--- src/rtl/tone_meter_pkg.sv ---
// Shared types and helpers for the differential tone meter.
package tone_meter_pkg;

    localparam int unsigned TM_UV_W = 32;

    typedef enum logic [1:0] {StIdle, StSettle, StMeasure, StDone} tm_state_t;

    // Clamp a 33-bit signed value into the signed 32-bit range.
    function automatic logic [TM_UV_W-1:0] sat33to32(input logic [TM_UV_W:0] x);
        if (x[TM_UV_W] != x[TM_UV_W-1]) begin
            return x[TM_UV_W] ? 32'h8000_0000 : 32'h7FFF_FFFF;
        end
        return x[TM_UV_W-1:0];
    endfunction

endpackage

--- src/rtl/tone_meter_schmitt.sv ---
// Hysteretic zero-crossing detector; rise_o strobes on an accepted LOW->HIGH transition.
module tone_meter_schmitt
    import tone_meter_pkg::*;
#(
    parameter int unsigned HYST_UV = 1000
) (
    input  logic               clk,
    input  logic               reset,
    input  logic               valid_i,
    input  logic               init_i,
    input  logic [TM_UV_W-1:0] diff_i,
    output logic               rise_o
);

    localparam logic signed [TM_UV_W-1:0] HystPos = TM_UV_W'(HYST_UV);
    localparam logic signed [TM_UV_W-1:0] HystNeg = -HystPos;

    logic high_q, high_d;
    logic signed [TM_UV_W-1:0] diff_s;

    assign diff_s = diff_i;

    always_comb begin
        high_d = high_q;
        rise_o = 1'b0;
        if (valid_i) begin
            if (init_i) begin
                high_d = ~diff_s[TM_UV_W-1];
            end else if (!high_q && diff_s >= HystPos) begin
                high_d = 1'b1;
                rise_o = 1'b1;
            end else if (high_q && diff_s <= HystNeg) begin
                high_d = 1'b0;
            end
        end
    end

    always_ff @(posedge clk or posedge reset) begin
        if (reset) begin
            high_q <= 1'b0;
        end else begin
            high_q <= high_d;
        end
    end

endmodule

--- src/rtl/tone_meter.sv ---
// Windowed differential min/max/pp, rising-crossing count and span meter.
// Define TONE_METER_CM_EN to build the common-mode average accumulator.
module tone_meter
    import tone_meter_pkg::*;
#(
    parameter int unsigned WINDOW_LOG2    = 10,
    parameter int unsigned SETTLE_SAMPLES = 64,
    parameter int unsigned HYST_UV        = 1000
) (
    input  logic                   clk,
    input  logic                   reset,
    input  logic                   in_valid,
    input  logic [TM_UV_W-1:0]     sig_p_uv,
    input  logic [TM_UV_W-1:0]     sig_n_uv,
    input  logic                   start,
    output logic                   busy,
    output logic                   done,
    output logic [TM_UV_W-1:0]     dm_max_uv,
    output logic [TM_UV_W-1:0]     dm_min_uv,
    output logic [TM_UV_W-1:0]     dm_pp_uv,
    output logic [WINDOW_LOG2:0]   crossings,
    output logic [WINDOW_LOG2:0]   span_samples,
    output logic [TM_UV_W-1:0]     cm_avg_uv
);

    localparam int unsigned IdxW = WINDOW_LOG2;
    localparam int unsigned CntW = WINDOW_LOG2 + 1;

    tm_state_t       state_q, state_d;
    logic [31:0]     settle_q, settle_d;
    logic [IdxW-1:0] idx_q, idx_d;

    always_comb begin
        state_d  = state_q;
        settle_d = settle_q;
        idx_d    = idx_q;
        unique case (state_q)
            StIdle: begin
                if (start) begin
                    settle_d = '0;
                    idx_d    = '0;
                    state_d  = (SETTLE_SAMPLES == 0) ? StMeasure : StSettle;
                end
            end
            StSettle: begin
                if (in_valid) begin
                    settle_d = settle_q + 32'd1;
                    if (settle_q == SETTLE_SAMPLES - 1) state_d = StMeasure;
                end
            end
            StMeasure: begin
                if (in_valid) begin
                    idx_d = idx_q + 1'b1;
                    if (&idx_q) state_d = StDone;
                end
            end
            StDone:  state_d = StIdle;
            default: state_d = StIdle;
        endcase
    end

    // Input stage: diff/sum are registered before compare and accumulate.
    logic [TM_UV_W:0]   diff_w;
    logic               s_valid_q, s_init_q;
    logic [IdxW-1:0]    s_idx_q;
    logic [TM_UV_W-1:0] s_diff_q;

    assign diff_w = {sig_p_uv[TM_UV_W-1], sig_p_uv} - {sig_n_uv[TM_UV_W-1], sig_n_uv};

    always_ff @(posedge clk or posedge reset) begin
        if (reset) begin
            state_q   <= StIdle;
            settle_q  <= '0;
            idx_q     <= '0;
            s_valid_q <= 1'b0;
            s_init_q  <= 1'b0;
            s_idx_q   <= '0;
            s_diff_q  <= '0;
        end else begin
            state_q   <= state_d;
            settle_q  <= settle_d;
            idx_q     <= idx_d;
            s_valid_q <= in_valid && (state_q == StMeasure);
            s_init_q  <= (idx_q == '0);
            s_idx_q   <= idx_q;
            if (in_valid) s_diff_q <= sat33to32(diff_w);
        end
    end

    logic rise;

    tone_meter_schmitt #(
        .HYST_UV (HYST_UV)
    ) u_schmitt (
        .clk     (clk),
        .reset   (reset),
        .valid_i (s_valid_q),
        .init_i  (s_init_q),
        .diff_i  (s_diff_q),
        .rise_o  (rise)
    );

    logic signed [TM_UV_W-1:0] max_q, max_d, min_q, min_d, diff_s;
    logic [CntW-1:0]           cross_q, cross_d;
    logic [IdxW-1:0]           first_q, first_d, last_q, last_d;
    logic                      have_first_q, have_first_d;

    assign diff_s = s_diff_q;

    always_comb begin
        max_d        = max_q;
        min_d        = min_q;
        cross_d      = cross_q;
        first_d      = first_q;
        last_d       = last_q;
        have_first_d = have_first_q;
        if (s_valid_q) begin
            if (s_init_q) begin
                max_d        = diff_s;
                min_d        = diff_s;
                cross_d      = '0;
                first_d      = '0;
                last_d       = '0;
                have_first_d = 1'b0;
            end else begin
                if (diff_s > max_q) max_d = diff_s;
                if (diff_s < min_q) min_d = diff_s;
                if (rise) begin
                    cross_d = cross_q + 1'b1;
                    last_d  = s_idx_q;
                    if (!have_first_q) begin
                        first_d      = s_idx_q;
                        have_first_d = 1'b1;
                    end
                end
            end
        end
    end

    // Outputs latch the next-state values so the final sample is included.
    logic [TM_UV_W:0] pp_w;
    logic [IdxW-1:0]  span_w;

    assign pp_w   = {max_d[TM_UV_W-1], max_d} - {min_d[TM_UV_W-1], min_d};
    assign span_w = last_d - first_d;

    always_ff @(posedge clk or posedge reset) begin
        if (reset) begin
            max_q        <= '0;
            min_q        <= '0;
            cross_q      <= '0;
            first_q      <= '0;
            last_q       <= '0;
            have_first_q <= 1'b0;
            done         <= 1'b0;
            dm_max_uv    <= '0;
            dm_min_uv    <= '0;
            dm_pp_uv     <= '0;
            crossings    <= '0;
            span_samples <= '0;
        end else begin
            max_q        <= max_d;
            min_q        <= min_d;
            cross_q      <= cross_d;
            first_q      <= first_d;
            last_q       <= last_d;
            have_first_q <= have_first_d;
            done         <= (state_q == StDone);
            if (state_q == StDone) begin
                dm_max_uv    <= max_d;
                dm_min_uv    <= min_d;
                dm_pp_uv     <= pp_w[TM_UV_W] ? '1 : pp_w[TM_UV_W-1:0];
                crossings    <= cross_d;
                span_samples <= (cross_d >= CntW'(2)) ? {1'b0, span_w} : '0;
            end
        end
    end

    assign busy = (state_q != StIdle);

`ifdef TONE_METER_CM_EN
    localparam int unsigned AccW = TM_UV_W + 1 + WINDOW_LOG2;

    logic [TM_UV_W:0]        sum_w, s_sum_q;
    logic signed [AccW-1:0]  acc_q, acc_d, sum_ext;
    logic [TM_UV_W-1:0]      cm_q;

    assign sum_w   = {sig_p_uv[TM_UV_W-1], sig_p_uv} + {sig_n_uv[TM_UV_W-1], sig_n_uv};
    assign sum_ext = {{WINDOW_LOG2{s_sum_q[TM_UV_W]}}, s_sum_q};

    always_comb begin
        acc_d = acc_q;
        if (s_valid_q) acc_d = s_init_q ? sum_ext : acc_q + sum_ext;
    end

    always_ff @(posedge clk or posedge reset) begin
        if (reset) begin
            s_sum_q <= '0;
            acc_q   <= '0;
            cm_q    <= '0;
        end else begin
            if (in_valid) s_sum_q <= sum_w;
            acc_q <= acc_d;
            if (state_q == StDone) cm_q <= TM_UV_W'(acc_d >>> (WINDOW_LOG2 + 1));
        end
    end

    assign cm_avg_uv = cm_q;
`else
    assign cm_avg_uv = '0;
`endif

endmodule

--- config.mk ---
export PLATFORM = ihp-sg13g2
export DESIGN_NAME = tone_meter
export DESIGN_NICKNAME = d
export VERILOG_FILES = /design/src/rtl/tone_meter_pkg.sv /design/src/rtl/tone_meter_schmitt.sv /design/src/rtl/tone_meter.sv
export SDC_FILE = /design/constraint.sdc
export NUM_CORES = 1
export LEC_CHECK = 0
export BUFFER_PORTS_ARGS = -buffer_cell sg13g2_buf_4
export CAP_MARGIN = 20
export CELL_PAD_IN_SITES_DETAIL_PLACEMENT = 1
export CELL_PAD_IN_SITES_GLOBAL_PLACEMENT = 1
export CORE_MARGIN = 22
export CORE_UTILIZATION = 44
export DETAILED_ROUTE_END_ITERATION = 8
export PLACE_DENSITY = 0.84
export SYNTH_ARGS = -nofsm -noshare
export SYNTH_HDL_FRONTEND = slang
export SYNTH_SLANG_ARGS = --single-unit
--- constraint.sdc ---
create_clock -name clk -period 7.5 [get_ports clk]
set_input_delay 1.5 -clock clk [delete_from_list [all_inputs] [get_ports clk]]
set_output_delay 1.5 -clock clk [all_outputs]
set_load 0.05 [all_outputs]
==> metrics.txt, run 1 <==
Slew Viols, Final 0; hold path start idx_q[9]; max_slew headroom 68.4%; Syn. warnings 1; Static Leakage 2390 nW; largest net degree at the start of global routing 9; Design Area, Final ~37000 um2; Synth area leaders dfrbpq_1, o21ai_1, nand2_1, buf_1, xnor2_1; critical path's top delay family simple AND/OR/NAND/NOR gates; Mapped Cells 2212; Tot GR Track Use 9.68%; Worst Path Buf+Inv 4; HP Class reg2reg; CP endpoint kind register; max-fanout violation count 0; final setup violating endpoints 0; critical path required time 7.67 ns; vias in the first global route between 15000 and 20000; Final Hold Fails 0; slowest CP cell o21ai_1; Area growth, synth to finish 9.90%; Hold Crit Depth 0; FMAX between 150 and 200 MHz; Iter 0 DRT Violations 1070; R2R depth 25; root buf cell buf_8; tap cells 0; Mapped Area 33500 um2; DRT Pass-1 Iters 5; Hold EP s_idx_q[9]; clk sinks 303; cell mode on critical path nand4_1; nets around 2400; number of port buffers 186; area leader, netlist dfrbpq_1; Unique masters post-synth 38; I/O pin cnt 220; CTS tree built; crit path kind in2reg; Max Cap Viol 0; total wire length 76.6 mm; share of layout cells above drive strength 1 11.3%; Setup crit start kind input pin; area fraction of the dominant cell type after synthesis about 44%; grt ovf 0; period utilisation layout around 77%; Pwr Density 159 nW/um2; Initial Util 44.6%; Worst-path clk slew 0.03 ns; FF-to-FF setup slack between 1.5 and 2 ns; first-pass GRT wire length between 100 and 150 mm; Clock Path Buffers 3; RR Startpoint diff_s[13]; Seq cells post-synth 303; most frequent cells in the layout dfrbpq_1, nand2_1, buf_4, inv_1, o21ai_1; Worst-Skew Late Latency 0.32 ns; Slew @ Worst Pin between 0.7 and 0.8 ns; status finished clean; ant diodes 0; Inst Count DP 2278; Die H 320 um; H-Tree Depth 3; Routability Congestion 0.551; setup_tns 0 ns; initial antenna violation count 0; reg-to-reg endpoint dm_pp_uv[9]; Post-CTS Resized 0; Power Total 5.84 mW; Final Skew 0.0143 ns; WP data arrival 5.97 ns; commonest non-fill, non-tap cell in the layout dfrbpq_1; die area roughly 100000 um2; part of the Yosys area used for sequential elements 44.4%; minimum clock period after layout 5.80 ns; Min Hold Slack between 0.2 and 0.25 ns; Finished Layout Cells 2328; CP max stage delay 0.32 ns; unrepaired setup endpoints after global routing false; row cnt between 70 and 80; VDD IR max 2.26 mV; placed instance area 34700 um2; Die Width 320 um; Residual DRC 0; vias 15600; Core ar. 75000 um2; maximum net fanout on the critical path 8; ys flop type dfrbpq_1; Routed WL per cell 32.9 um; Final ANT Viol Nets 0; TritonCTS Buffers 47; # hold bufs at CTS 0; setup bufs post-CTS 0; drt via density 6.71; Syn Area/Cell approximately 15 um2; DP HPWL 61.4 mm
-- synth_stat cells, types with 7 or more instances --
| master | n |
|---|---|
| a21o_1 | 30 |
| a21oi_1 | 80 |
| a221oi_1 | 38 |
| a22oi_1 | 103 |
| and2_1 | 27 |
| and3_1 | 15 |
| and4_1 | 10 |
| buf_1 | 206 |
| buf_2 | 30 |
| buf_4 | 30 |
| buf_8 | 17 |
| dfrbpq_1 | 303 |
| inv_1 | 177 |
| mux2_1 | 74 |
| nand2_1 | 218 |
| nand2b_1 | 109 |
| nand3_1 | 52 |
| nand3b_1 | 13 |
| nand4_1 | 49 |
| nor2_1 | 124 |
| nor2b_1 | 62 |
| nor3_1 | 31 |
| nor4_1 | 29 |
| nor4_2 | 7 |
| o21ai_1 | 178 |
| or2_1 | 16 |
| or4_1 | 8 |
| xnor2_1 | 102 |
| xor2_1 | 46 |
-- state kept, by name, summed over array words and instances, names as in the netlist, 32 cells and up --
register and cells:
diff_s 32, dm_max_uv 32, dm_min_uv 32, dm_pp_uv 32, max_q 32, min_q 32, settle_q 32
-- stage by stage --
step	utilization (%)	setup slack [ns]
6_report	49.0	1.70
5_1_grt	49.0	1.27
4_1_cts	49.0	1.79
3_5_place_dp	46.3	1.50
3_3_place_gp	46.3	1.83
2_1_floorplan	-	0.683
-- layer usage --
metal   wire (um)  GRT usage, %  share of wire, %
Metal5          5             0            0.0065
Metal4       2010        0.0125               2.6
Metal3      33500          14.9                44
Metal2      41100          24.8                54
-- worst register-to-register path: stages (launching register included) --
cell and delay, ns:
dfrbpq_1 0.28, inv_1 0.11, a221oi_1 0.28, nand4_1 0.21
nor4_2 0.20, a21o_1 0.25, nor2_1 0.07, a221oi_1 0.58
xor2_1 0.27, nand3b_1 0.20, a221oi_1 0.24, o21ai_1 0.09
and2_1 0.12, a221oi_1 0.40, a221oi_1 0.21, nor3_2 0.24
o21ai_1 0.15, a21o_1 0.17, a221oi_1 0.29, o21ai_1 0.19
nand4_1 0.10, nand3_1 0.11, a21oi_2 0.10, buf_1 0.28
buf_1 0.25, a22oi_1 0.11
-- power breakdown --
part / total [mW] / internal (mW) / switching, mW
Clock: 1.34 / 0.860 / 0.476
Combinational: 1.81 / 0.720 / 1.09
Sequential: 2.69 / 2.51 / 0.176
-- worst max path at each step --
stage / slack [ns] / depth (start not counted) / end / start
after detailed placement: 1.50 / 27 / diff_s[4] / sig_n_uv[0]
after global placement: 1.83 / 27 / diff_s[8] / sig_n_uv[0]
final: 1.70 / 27 / diff_s[7] / sig_n_uv[0]
after global routing: 1.27 / 27 / diff_s[4] / sig_n_uv[0]
after floorplan: 0.68 / 1 / cross_q[0] / reset
after CTS: 1.79 / 27 / diff_s[7] / sig_n_uv[0]
-- final cells by class --
cell class              instances  area [um2]
clock inverters                 1        5.44
tie cells                      33         240
flip-flops and latches        303       14800
fillers                      5089       38200
inverters                     183        1010
clock buffers                  49        2030
repair buffers                317        3650
multi-input cells            1442       15000
-- logic make-up after synthesis --
family	share of synthesized area, %
and+or+nand+nor	20.9
buffers and inverters	10.8
AOI/OAI and AO/OA	13.4
DFF	44.4
xor gates and xnor gates	6.42
muxes	4.13
other	0.0217
Power figures use the tool's default switching activity.
==> run 2: changes to the inputs <==
==> constraint.sdc (replaced) <==
create_clock -name clk -period 5.9 [get_ports clk]
set_input_delay 1.18 -clock clk [delete_from_list [all_inputs] [get_ports clk]]
set_output_delay 1.18 -clock clk [all_outputs]
set_load 0.05 [all_outputs]
==> metrics.txt, run 2 (same netlist as run 1, synthesis figures left out) <==
crit path kind reg2reg; grt ovf 0; cell mode on critical path a221oi_1; max_slew headroom 69.0%; Routed WL per cell 33.1 um; Slew Viols, Final 0; initial antenna violation count 0; share of layout cells above drive strength 1 11.4%; # hold bufs at CTS 0; status finished clean; Design Area, Final 36800 um2; Post-CTS Resized 0; Setup crit start kind register; vias 15600; root buf cell buf_8; setup bufs post-CTS 0; power share of the clock group between 20% and 30%; placed instance area 34800 um2; DRT Pass-1 Iters 5; WP data arrival 5.57 ns; Die H 320 um; setup_tns 0 ns; Max Cap Viol 0; CP max stage delay 0.39 ns; Static Leakage 2400 nW; Initial Util 44.6%; number of fill cells 5032; H-Tree Depth 3; Routability Congestion about 0.55; HP Class reg2reg; critical path's top delay family compound AO/OA/AOI/OAI gates; Core ar. between 70000 and 80000 um2; final worst slack 0.508 ns; I/O pin cnt 220; first-pass GRT wire length around 120 mm; pre-CTS setup slack ~0.31 ns; critical path required time 6.08 ns; maximum net fanout on the critical path 8; logic gate share of total power a little under a third; final setup violating endpoints 0; TritonCTS Buffers 47; fin util 49.1%; row cnt just over 70; Die Width 320 um; FMAX 185 MHz; tap cells 0; slowest CP cell a221oi_1; vias in the first global route 16300; Worst-path clk slew 0.03 ns; die area 102000 um2; period utilisation layout 91.4%; area of the multi-input gates 15000 um2; clk sinks 303; Pwr Density 202 nW/um2; Iter 0 DRT Violations 848; ant diodes 0; CTS tree built; Reg area 14800 um2; total wire length 77.2 mm; Final ANT Viol Nets 0; minimum clock period after layout around 5.4 ns; most frequent cells in the layout dfrbpq_1, nand2_1, buf_4, o21ai_1, inv_1; NetSw between 2 and 2.5 mW; Final Skew 0.00827 ns; largest net degree at the start of global routing 9; CP endpoint kind register; Slew @ Worst Pin 0.778 ns; nets 2401; Area growth, synth to finish 10.0%; Sequential Power Share between 40% and 50%; Worst Path Buf+Inv 4; Clock Path Buffers 3; Worst-Skew Late Latency about 0.31 ns; internal power between 5 and 6 mW; commonest non-fill, non-tap cell in the layout dfrbpq_1; max-fanout violation count 0; drt via density roughly 6.7; VDD IR max 4.52 mV; unrepaired setup endpoints after global routing false; Final Hold Fails 0; Residual DRC 0; Tot GR Track Use 9.70%; Net Sw Frac between 30% and 40%; number of port buffers 186; DP HPWL between 60 and 70 mm
## run 2: cell count changes in the layout (fill, tap and decap cells not counted)
| cell | delta |
|---|---|
| buf_2 | +3 |
| buf_1 | +3 |
| inv_1 | -1 |
| inv_2 | +1 |
## run 2: through the flow
stage | hold slack [ns] | std cells | total power, mW
2_1_floorplan | 0.191 | 2244 | 5.31
3_3_place_gp | 0.238 | 2284 | 5.61
3_5_place_dp | 0.241 | 2284 | 5.71
4_1_cts | 0.253 | 2334 | 7.43
5_1_grt | 0.258 | 2334 | 7.78
6_report | 0.250 | 2334 | 7.45
## run 2: cell type report
cell class / count / share of cell area (%)
Multi-Input combinational cell: 1442 / 40.7
Clock buffer: 49 / 5.50
Tie cell: 33 / 0.650
Sequential cell: 303 / 40.3
Timing Repair Buffer: 323 / 10.0
Inverter: 183 / 2.74
Clock inverter: 1 / 0.0148
## run 2: final timing paths
kind / endpoint / depth (start not counted) / startpoint / slack, ns
setup / recovery: dm_pp_uv[24] / 27 / diff_s[28] / 0.51
hold / removal: s_idx_q[9] / 0 / idx_q[9] / 0.25
setup reg to reg: dm_pp_uv[24] / 27 / diff_s[28] / 0.51
hold reg to reg: s_idx_q[9] / 0 / idx_q[9] / 0.25
max in group asynchronous: dm_min_uv[12] / 8 / reset / 3.25
min in group asynchronous: dm_max_uv[27] / 2 / reset / 1.11
## run 2: metal layers
metal / global-route usage (%) / part of all wire, % / up-vias / routed length, um
Metal5: 0 / 0.016 / - / 12
Metal4: 0.263 / 2.6 / 3 / 2040
Metal2: 24.6 / 54 / 7486 / 41600
Metal3: 15.0 / 43 / 286 / 33600
Metal1: - / - / 7777 / -
## run 2: power by group through the flow
| stage | registers, mW | logic (mW) | clock network (mW) |
|---|---|---|---|
| after global placement | 3.42 | 2.20 | 0 |
| final | 3.42 | 2.33 | 1.70 |
| after CTS | 3.41 | 2.31 | 1.71 |
| after global routing | 3.44 | 2.56 | 1.79 |
| after floorplan | 3.33 | 1.98 | 0 |
| after detailed placement | 3.43 | 2.29 | 0 |
==> run 3: changes to the inputs <==
--- a/config.mk
+++ b/config.mk
@@ -12,7 +12,8 @@
 export CORE_MARGIN = 22
 export CORE_UTILIZATION = 44
 export DETAILED_ROUTE_END_ITERATION = 8
-export PLACE_DENSITY = 0.84
+export PLACE_DENSITY = 0.83
 export SYNTH_ARGS = -nofsm -noshare
 export SYNTH_HDL_FRONTEND = slang
+export SYNTH_HIERARCHICAL = 1
 export SYNTH_SLANG_ARGS = --single-unit
==> metrics.txt, run 3 <==
clk sinks 303; nets about 2400; FMAX around 220 MHz; area fraction of the dominant cell type after synthesis 43.8%; Tot GR Track Use 9.86%; WP data arrival 4.76 ns; unrepaired setup endpoints after global routing false; Hold Crit Depth 0; commonest non-fill, non-tap cell in the layout dfrbpq_1; CTS tree built; most frequent cells in the layout dfrbpq_1, o21ai_1, nand2_1, buf_4, nor2_1; Unique masters post-synth 42; Synth top cells by count dfrbpq_1, o21ai_1, nand2_1; DRT Pass-1 Iters 5; reg-to-reg endpoint dm_pp_uv[14]; Worst-Skew Late Latency 0.33 ns; Slew @ Worst Pin 0.553 ns; CP endpoint kind register; Iter 0 DRT Violations 730; DR WL Metal4 approximately 2.5 mm; placed instance area 35300 um2; Mapped Cells 2212; largest net degree at the start of global routing 9; area leader, netlist dfrbpq_1; VDD IR max 4.81 mV; Final ANT Viol Nets 0; # hold bufs at CTS 0; critical path required time 6.10 ns; Static Leakage around 2400 nW; setup_tns 0 ns; initial antenna violation count 0; Seq cells post-synth slightly above 300; part of the Yosys area used for sequential elements 43.8%; TritonCTS Buffers 47; Clock Path Buffers 3; FF-to-FF setup slack 1.35 ns; grt ovf 0; setup bufs post-CTS 0; Routability Congestion 0.558; minimum clock period after layout 4.55 ns; I/O pin cnt 220; drt via density ~6.6; DP HPWL around 64 mm; Hold EP s_idx_q[8]; Final Hold Fails 0; vias 15600; hold path start idx_q[8]; H-Tree Depth 3; Routed WL per cell 33.3 um; number of port buffers 186; Max Cap Viol 0; ant diodes 0; die area between 100000 and 150000 um2; Initial Util 44.3%; Core ar. 76400 um2; row cnt 73; root buf cell buf_8; max-fanout violation count 0; final setup violating endpoints 0; tap cells 0; top-count cell post-synth dfrbpq_1; first-pass GRT wire length roughly 120 mm; Syn. warnings 4; Design Area, Final approximately 37000 um2; Area growth, synth to finish 10.2%; Syn Area/Cell 15.3 um2; fin util 48.8%; R2R depth 24; HP Class reg2reg; vias in the first global route about 17000; status finished clean; Final Skew 0.0119 ns; RR Startpoint diff_s[25]; Die H 321 um; total wire length 78.9 mm; period utilisation layout 77.2%; max_slew headroom 78.0%; crit path kind reg2reg; Residual DRC 0; Post-CTS Resized 0; Mapped Area roughly 34000 um2; Metal2 WL 38.7 mm; ys flop type dfrbpq_1; Metal3 WL about 38 mm; Worst-path clk slew about 0.030 ns; share of layout cells above drive strength 1 11.9%; Slew Viols, Final 0; Die Width 321 um; Pwr Density 187 nW/um2; maximum net fanout on the critical path 8; Synth area leaders dfrbpq_1, o21ai_1, xnor2_1, mux2_1, nand2_1; Setup crit start kind register
run 3: changes by cell type in the layout (fill, tap and decap cells not counted), sizes merged, moves of 14 or more:
| cell | before | now |
|---|---|---|
| a22oi | 103 | 54 |
| nor2 | 124 | 162 |
| o21ai | 178 | 213 |
| inv | 184 | 161 |
| mux2 | 74 | 93 |
| a21oi | 86 | 104 |
| xnor2 | 102 | 120 |
| nand3 | 52 | 68 |
| nand2 | 219 | 205 |
run 3: worst max path at each step:
stage | endpoint | startpoint | depth (start not counted) | slack (ns)
after global routing | dm_pp_uv[14] | diff_s[25] | 24 | 1.00
after CTS | dm_pp_uv[14] | diff_s[25] | 24 | 1.45
final | dm_pp_uv[14] | diff_s[25] | 24 | 1.35
after global placement | diff_s[25] | sig_p_uv[0] | 21 | 1.48
after floorplan | cross_q[0] | reset | 1 | 1.94
after detailed placement | diff_s[29] | sig_p_uv[0] | 21 | 1.35
run 3: per-stage QoR:
stage	hold slack (ns)	cells	setup slack [ns]	total power, mW
global placement	0.213	2320	1.48	5.21
floorplan	0.191	2244	1.94	4.83
CTS	0.220	2370	1.45	6.98
detailed placement	0.215	2320	1.35	5.28
finish	0.217	2370	1.35	6.98
global route	0.226	2370	1.00	7.26
run 3: cells by family after synthesis:
logic type	after synthesis	share of synthesized area [%]
AOI/OAI and AO/OA	435	13.0
xor gates and xnor gates	170	7.29
buffers and inverters	417	10.3
DFF	303	43.8
muxes	93	4.99
other	1	0.0214
and+or+nand+nor	793	20.6
run 3: metal layers:
metal / share of wire, % / GRT usage (%) / vias to the layer above
Metal1: - / - / 7836
Metal2: 49 / 22.6 / 7400
Metal5: 0.019 / 0 / -
Metal4: 3.1 / 0.359 / 4
Metal3: 48 / 17.0 / 374
run 3: area by class of cell:
cell class | instances | area, um2
sequential | 303 | 14800
timing repair buffer | 333 | 3770
clock buffer | 49 | 2030
tie | 33 | 240
inverter | 160 | 887
clock inverter | 1 | 5.44
multi-input combinational | 1491 | 15500
fill | 5167 | 39100
run 3: critical path: stages, from the launching register on:
cell      delay [ns]
dfrbpq_1        0.23
buf_1           0.16
nand2b_1        0.08
a21oi_1         0.07
o21ai_1         0.13
nand2_1         0.08
a221oi_1        0.36
nand4_1         0.46
nand2_1         0.27
buf_1           0.22
buf_1           0.24
mux2_1          0.26
nand2b_1        0.12
a21oi_1         0.14
o21ai_1         0.10
nor3_2          0.13
and4_1          0.22
o21ai_1         0.09
a21o_2          0.17
a21oi_2         0.17
buf_2           0.17
buf_1           0.17
buf_1           0.18
nand2b_1        0.10
mux2_1          0.09
run 3: power breakdown:
part | switching, mW | internal (mW)
Clock | 0.605 | 1.09
Combinational | 1.16 | 0.701
Sequential | 0.220 | 3.20
Total | 1.99 | 4.99
